--- src/rtl/hazard_scoreboard_unit.sv ---
// Hazard detection and forwarding for the pipeline, built on a shift-register
// scoreboard of in-flight instructions (EX, MEM_LAT memory stages, WB).
module hazard_scoreboard_unit #(
    parameter int REG_AW  = 5,
    parameter int MEM_LAT = 1,
    parameter int CNT_W   = 16
) (
    input  logic                         clk,
    input  logic                         rst,
    input  logic                         id_valid,
    input  logic [REG_AW-1:0]            id_rs,
    input  logic [REG_AW-1:0]            id_rt,
    input  logic                         id_uses_rs,
    input  logic                         id_uses_rt,
    input  logic [REG_AW-1:0]            id_rd,
    input  logic                         id_reg_write,
    input  logic                         id_is_load,
    input  logic                         id_is_branch,
    input  logic                         flush,
    input  logic                         mem_busy,
    output logic                         pc_load,
    output logic                         IFID_Ld,
    output logic                         bubble,
    output logic                         ex_hold,
    output logic [$clog2(MEM_LAT+2)-1:0] fwd_ex_a,
    output logic [$clog2(MEM_LAT+2)-1:0] fwd_ex_b,
    output logic [$clog2(MEM_LAT+2)-1:0] fwd_id_a,
    output logic [$clog2(MEM_LAT+2)-1:0] fwd_id_b,
    output logic [CNT_W-1:0]             stall_cycles
);

    localparam int D  = MEM_LAT + 2;
    localparam int SW = $clog2(D);

    // Scoreboard: index 0 = EX, 1..MEM_LAT = memory stages, D-1 = WB.
    logic [D-1:0]             sb_valid;
    logic [D-1:0]             sb_reg_write;
    logic [D-1:0]             sb_is_load;
    logic [D-1:0][REG_AW-1:0] sb_rd;
    logic [REG_AW-1:0]        ex_rs;
    logic [REG_AW-1:0]        ex_rt;
    logic                     ex_uses_rs;
    logic                     ex_uses_rt;

    logic [D-1:0] live;
    logic [D-1:0] wr_id_a;
    logic [D-1:0] wr_id_b;
    logic [D-1:0] wr_ex_a;
    logic [D-1:0] wr_ex_b;
    logic [D-1:0] load_ready;
    logic [D-1:0] lu_window;
    logic [D-1:0] br_load_window;
    logic [D-1:0] stage0;
    logic [D-1:0] eligible;
    logic         load_stall;
    logic         branch_stall;
    logic         stall;
    logic         issue;

    // Youngest eligible producer in stages 1..D-1; 0 selects the register file.
    function automatic logic [SW-1:0] pick_stage(input logic [D-1:0] m);
        pick_stage = '0;
        for (int unsigned k = D - 1; k >= 1; k--) begin
            if (m[k]) pick_stage = SW'(k);
        end
    endfunction

    always_comb begin
        live           = '0;
        wr_id_a        = '0;
        wr_id_b        = '0;
        wr_ex_a        = '0;
        wr_ex_b        = '0;
        load_ready     = '0;
        lu_window      = '0;
        br_load_window = '0;
        stage0         = '0;
        for (int unsigned k = 0; k < D; k++) begin
            live[k]           = sb_valid[k] & sb_reg_write[k] & (sb_rd[k] != '0);
            wr_id_a[k]        = live[k] & id_uses_rs & (sb_rd[k] == id_rs);
            wr_id_b[k]        = live[k] & id_uses_rt & (sb_rd[k] == id_rt);
            wr_ex_a[k]        = live[k] & sb_valid[0] & ex_uses_rs & (sb_rd[k] == ex_rs);
            wr_ex_b[k]        = live[k] & sb_valid[0] & ex_uses_rt & (sb_rd[k] == ex_rt);
            load_ready[k]     = (k == D - 1);
            lu_window[k]      = (k <= D - 3);
            br_load_window[k] = (k <= D - 2);
            stage0[k]         = (k == 0);
        end
    end

    // A load only has data once it reaches WB.
    assign eligible = ~sb_is_load | load_ready;

    assign load_stall   = |((wr_id_a | wr_id_b) & sb_is_load & lu_window);
    assign branch_stall = id_is_branch &
                          (|((wr_id_a | wr_id_b) &
                             ((~sb_is_load & stage0) | (sb_is_load & br_load_window))));
    assign stall = id_valid & (load_stall | branch_stall);
    assign issue = id_valid & ~stall & ~flush;

    assign fwd_ex_a = pick_stage(wr_ex_a & eligible);
    assign fwd_ex_b = pick_stage(wr_ex_b & eligible);
    assign fwd_id_a = pick_stage(wr_id_a & eligible);
    assign fwd_id_b = pick_stage(wr_id_b & eligible);

    always_comb begin
        pc_load = 1'b1;
        IFID_Ld = 1'b1;
        bubble  = 1'b0;
        ex_hold = 1'b0;
        if (mem_busy) begin
            pc_load = 1'b0;
            IFID_Ld = 1'b0;
            ex_hold = 1'b1;
        end else if (stall) begin
            pc_load = 1'b0;
            IFID_Ld = 1'b0;
            bubble  = 1'b1;
        end else if (flush) begin
            bubble  = 1'b1;
        end
    end

    always_ff @(posedge clk or negedge rst) begin
        if (!rst) begin
            sb_valid     <= '0;
            sb_reg_write <= '0;
            sb_is_load   <= '0;
            sb_rd        <= '0;
            ex_rs        <= '0;
            ex_rt        <= '0;
            ex_uses_rs   <= 1'b0;
            ex_uses_rt   <= 1'b0;
            stall_cycles <= '0;
        end else if (!mem_busy) begin
            sb_valid     <= {sb_valid[D-2:0], issue};
            sb_reg_write <= {sb_reg_write[D-2:0], issue & id_reg_write};
            sb_is_load   <= {sb_is_load[D-2:0], issue & id_is_load};
            sb_rd        <= {sb_rd[D-2:0], (issue ? id_rd : {REG_AW{1'b0}})};
            ex_rs        <= issue ? id_rs : '0;
            ex_rt        <= issue ? id_rt : '0;
            ex_uses_rs   <= issue & id_uses_rs;
            ex_uses_rt   <= issue & id_uses_rt;
            if (stall && (stall_cycles != '1))
                stall_cycles <= stall_cycles + CNT_W'(1);
        end
    end

endmodule
--- config.mk ---
export PLATFORM = ihp-sg13g2
export DESIGN_NAME = hazard_scoreboard_unit
export DESIGN_NICKNAME = d
export VERILOG_FILES = /design/src/rtl/hazard_scoreboard_unit.sv
export SDC_FILE = /design/constraint.sdc
export NUM_CORES = 1
export LEC_CHECK = 0
export BUFFER_PORTS_ARGS = -buffer_cell sg13g2_buf_2
export CAP_MARGIN = 20
export CORE_MARGIN = 20
export CORE_UTILIZATION = 40
export DETAILED_ROUTE_END_ITERATION = 7
export GPL_TIMING_DRIVEN = 1
export PLACE_DENSITY = 0.59
export SLEW_MARGIN = 15
export SYNTH_ARGS = -nofsm -noshare
export SYNTH_HDL_FRONTEND = slang
export SYNTH_SLANG_ARGS = --single-unit
--- constraint.sdc ---
create_clock -name clk -period 1.64 [get_ports clk]
set_input_delay 0.082 -clock clk [delete_from_list [all_inputs] [get_ports clk]]
set_output_delay 0.082 -clock clk [all_outputs]
set_load 0.05 [all_outputs]
==> run summary <==
largest family of logic cells by synthesized area: XOR/XNOR gates
Fillers: 732
DRC viols: 0
total core area: 0.0124 mm²
Rows: 29
Syn Std Cell Area: 0.00514 mm²
Largest stage delay, worst path: 0.25 ns
Comb pwr share: 9.8%
post-synthesis mux area share: 5.72%
fraction of power spent switching nets: 18.0%
Peak Freq: 0.640 GHz
Detailed Place HPWL: 7770 µm
1st-pass router iterations: 4
Layout Cell Area excl Fill: 0.00581 mm²
Yosys reg bits: 51
Routed WL per cell: 27.8 µm
min-delay src: id_rd[0]
final WL: 10100 µm
largest net degree at the start of global routing: 9
crit path cell chain: xnor2_1, nand4_1, nor3_2, o21ai_1, buf_1, a21oi_2, buf_1, nand4_1, xnor2_1
DR vias: 2148
Synth Warn #: 1
WP data arrival: 1.69 ns
number of setup violations in the final report: 0
Detail Route Antenna Nets: 0
P per Cell Area: 439 mW/mm²
clock sink count: 51
Synth area leader: dfrbpq_1
net switching power: 0.459 mW
Initial Util: 41.6%
Max H-tree Level: 3
Metal3 routed WL: 4730 µm
Mapped Cells: 283
post-synthesis average cell area: 18.2 µm²
top-level port count: 53
hold path cells: 3
Critical Path Sink Type: flop
Root Driver: buf_4
worst-margin pin slew: 0.259 ns
FF-to-FF Start: sb_rd[7]
share of layout cells above drive strength 1: 21.0%
RSZ-0062 raised after global routing: yes
drt first-iter violations: 96
grt total ovfl: 0
WP buf/inv: 2
Flop pwr share: 70.9%
worst skew pair latency: 0.24 ns
clk slew on worst S/H paths: 0.05 ns
Tmin final: 1.56 ns
Die W: 153 µm
diodes inserted: 0
Die H: 153 µm
post-synthesis xor/xnor area fraction: 18.1%
Post-layout nets: 384
CTS tree: done
max-fanout violation count: 0
Placed Area: 0.00555 mm²
die area: 0.0235 mm²
Design Power: 2.55 mW
maximum VDD drop: 5.91 mV
Bufs on Longest Clock Path: 2
all-layer global routing usage: 5.85%
clock network fraction of total power: 19.4%
area fraction of the dominant cell type after synthesis: 48.6%
reg-to-reg setup timing slack: 0.08 ns
Hold Vio Cnt, Final: 0
Worst Hold Path EP: sb_rd[0]
first-pass GRT wire length: 15200 µm
DR vias/cell: 5.93
Reg2Reg Depth: 9
sequential area share after synthesis: 48.6%
CP Data Required Time: 1.76 ns
most used flip-flop cell after synthesis: dfrbpq_1
area grow syn2layout: 12.9%
post-synthesis compound-gate area fraction: 4.83%
Setup CP Type: flop to flop
Post-synth top cells: dfrbpq_1, xnor2_1, nand2_1
synthesized net count: 308
internal power: 2.09 mW
outcome: finished clean
number of global-route vias before repair: 2267
Metal4 wire length: 175 µm
tap cells: 0
Max FO, Critical Path: 7
critical path's top delay family: simple AND/OR/NAND/NOR gates
port buffer count: 52
Max Used Layer: Metal4
Hold WC Path Type: input pin to flop
Worst Skew: 0.00753 ns
Startpoint Class: flop
capturing point of the worst reg2reg path: stall_cycles[10]
fin crit share: 95.3%
synth unique cells: 29
relative slew slack: 89.7%
Critical-path top delay cell: dfrbpq_2
leading post-synthesis cells by cell area: dfrbpq_1, xnor2_1, xor2_1
CTS buffer count: 9
routability cong.: 0.532
simple-gate share of the synthesized area: 16.7%
WL Metal2: 5170 µm
initial antenna violation count: 0
most frequent cell after synthesis: dfrbpq_1
max-slew violations: 0
leak pwr: 437 nW
Max Cap Viol: 0
==> power by group through the flow <==
stage / Sequential (mW) / Combinational [mW] / Clock, mW
floorplan: 1.81 / 0.178 / 0
global placement: 1.83 / 0.237 / 0
detailed placement: 1.83 / 0.240 / 0
CTS: 1.81 / 0.242 / 0.511
global route: 1.81 / 0.272 / 0.551
finish: 1.81 / 0.249 / 0.493
==> worst register-to-register path: stages, from the launching register on <==
cell,delay (ns)
dfrbpq_2,0.25
xnor2_1,0.11
nand4_1,0.21
nor3_2,0.14
o21ai_1,0.11
buf_1,0.11
a21oi_2,0.10
buf_1,0.15
nand4_1,0.15
xnor2_1,0.11
==> layout by cell type, fill, tap and decap left out, types with 3 or more instances in the layout <==
cell,synthesis,final
buf_2,1,53
dfrbpq_1,51,46
xnor2_1,41,41
nand2_1,30,29
inv_1,20,25
buf_1,7,24
xor2_1,23,23
o21ai_1,21,21
nand4_1,14,14
mux2_1,14,14
buf_4,2,11
nor4_1,10,10
nand3_1,10,10
and2_1,6,6
dfrbpq_2,0,5
nor2_1,3,3
nand2b_1,3,3
nor2b_1,3,3
and4_1,3,3
==> worst max-delay path by stage <==
| stage | slack, ns | startpoint | end | cells past startpoint |
|---|---|---|---|---|
| 2_1_floorplan | -0.18 | sb_rd[8] | fwd_ex_a[1] | 5 |
| 3_3_place_gp | 0.14 | sb_rd[9] | stall_cycles[3] | 8 |
| 3_5_place_dp | 0.06 | sb_rd[9] | stall_cycles[3] | 8 |
| 4_1_cts | 0.003 | sb_rd[5] | bubble | 8 |
| 5_1_grt | -0.03 | sb_rd[7] | ex_rt[2] | 9 |
| 6_report | 0.08 | sb_rd[7] | stall_cycles[10] | 9 |
==> flip-flops by register name, summed over array words and instances, names as in the netlist <==
register / cells
ex_rs: 5
ex_uses_rs: 1
ex_uses_rt: 1
ex_rt: 5
sb_is_load: 2
sb_rd: 15
sb_reg_write: 3
sb_valid: 3
stall_cycles: 16
==> metrics by stage <==
stage | setup WS, ns | util, % | cells | setup TNS [ns] | hold WS [ns]
2_1_floorplan | -0.183 | - | 283 | -0.363 | 0.179
6_report | 0.0779 | 47.0 | 362 | 0 | 0.0165
3_5_place_dp | 0.0639 | 44.9 | 339 | 0 | 0.259
5_1_grt | -0.0258 | 47.0 | 362 | -0.0722 | 0.000702
3_3_place_gp | 0.137 | 44.9 | 339 | 0 | 0.261
4_1_cts | 0.00308 | 46.4 | 354 | 0 | 0.00568
==> final cells by class <==
cell class | count | area, µm² | share of cell area, %
Sequential cell | 51 | 2510 | 43.2
Multi-Input combinational cell | 197 | 2330 | 40.2
Timing Repair Buffer | 80 | 700 | 12.1
Clock buffer | 9 | 131 | 2.25
Inverter | 20 | 109 | 1.88
Clock inverter | 5 | 27.2 | 0.469
==> logic make-up (layout without fill, tap and decap cells) <==
kind of cell    count (synthesis)  count (layout)
simple gates                   91              91
flops                          51              51
mux                            16              16
xor+xnor                       64              64
buf+inv                        35             114
compound gates                 26              26
==> repair_timing <==
action	in CTS	in global routing
endpoints found under the hold margin	1	0
pin swaps	1	4
endpoints found under the setup margin	3	7
hold buffers	1	0
setup buffers	0	8
resized for setup	3	6
==> layer usage <==
metal   GRT usage [%]  up-vias
Metal1              -     1140
Metal2           14.2      982
Metal3           9.66       26
Metal4         0.0777        0
Metal5              0        -
Power figures use the tool's default switching activity.
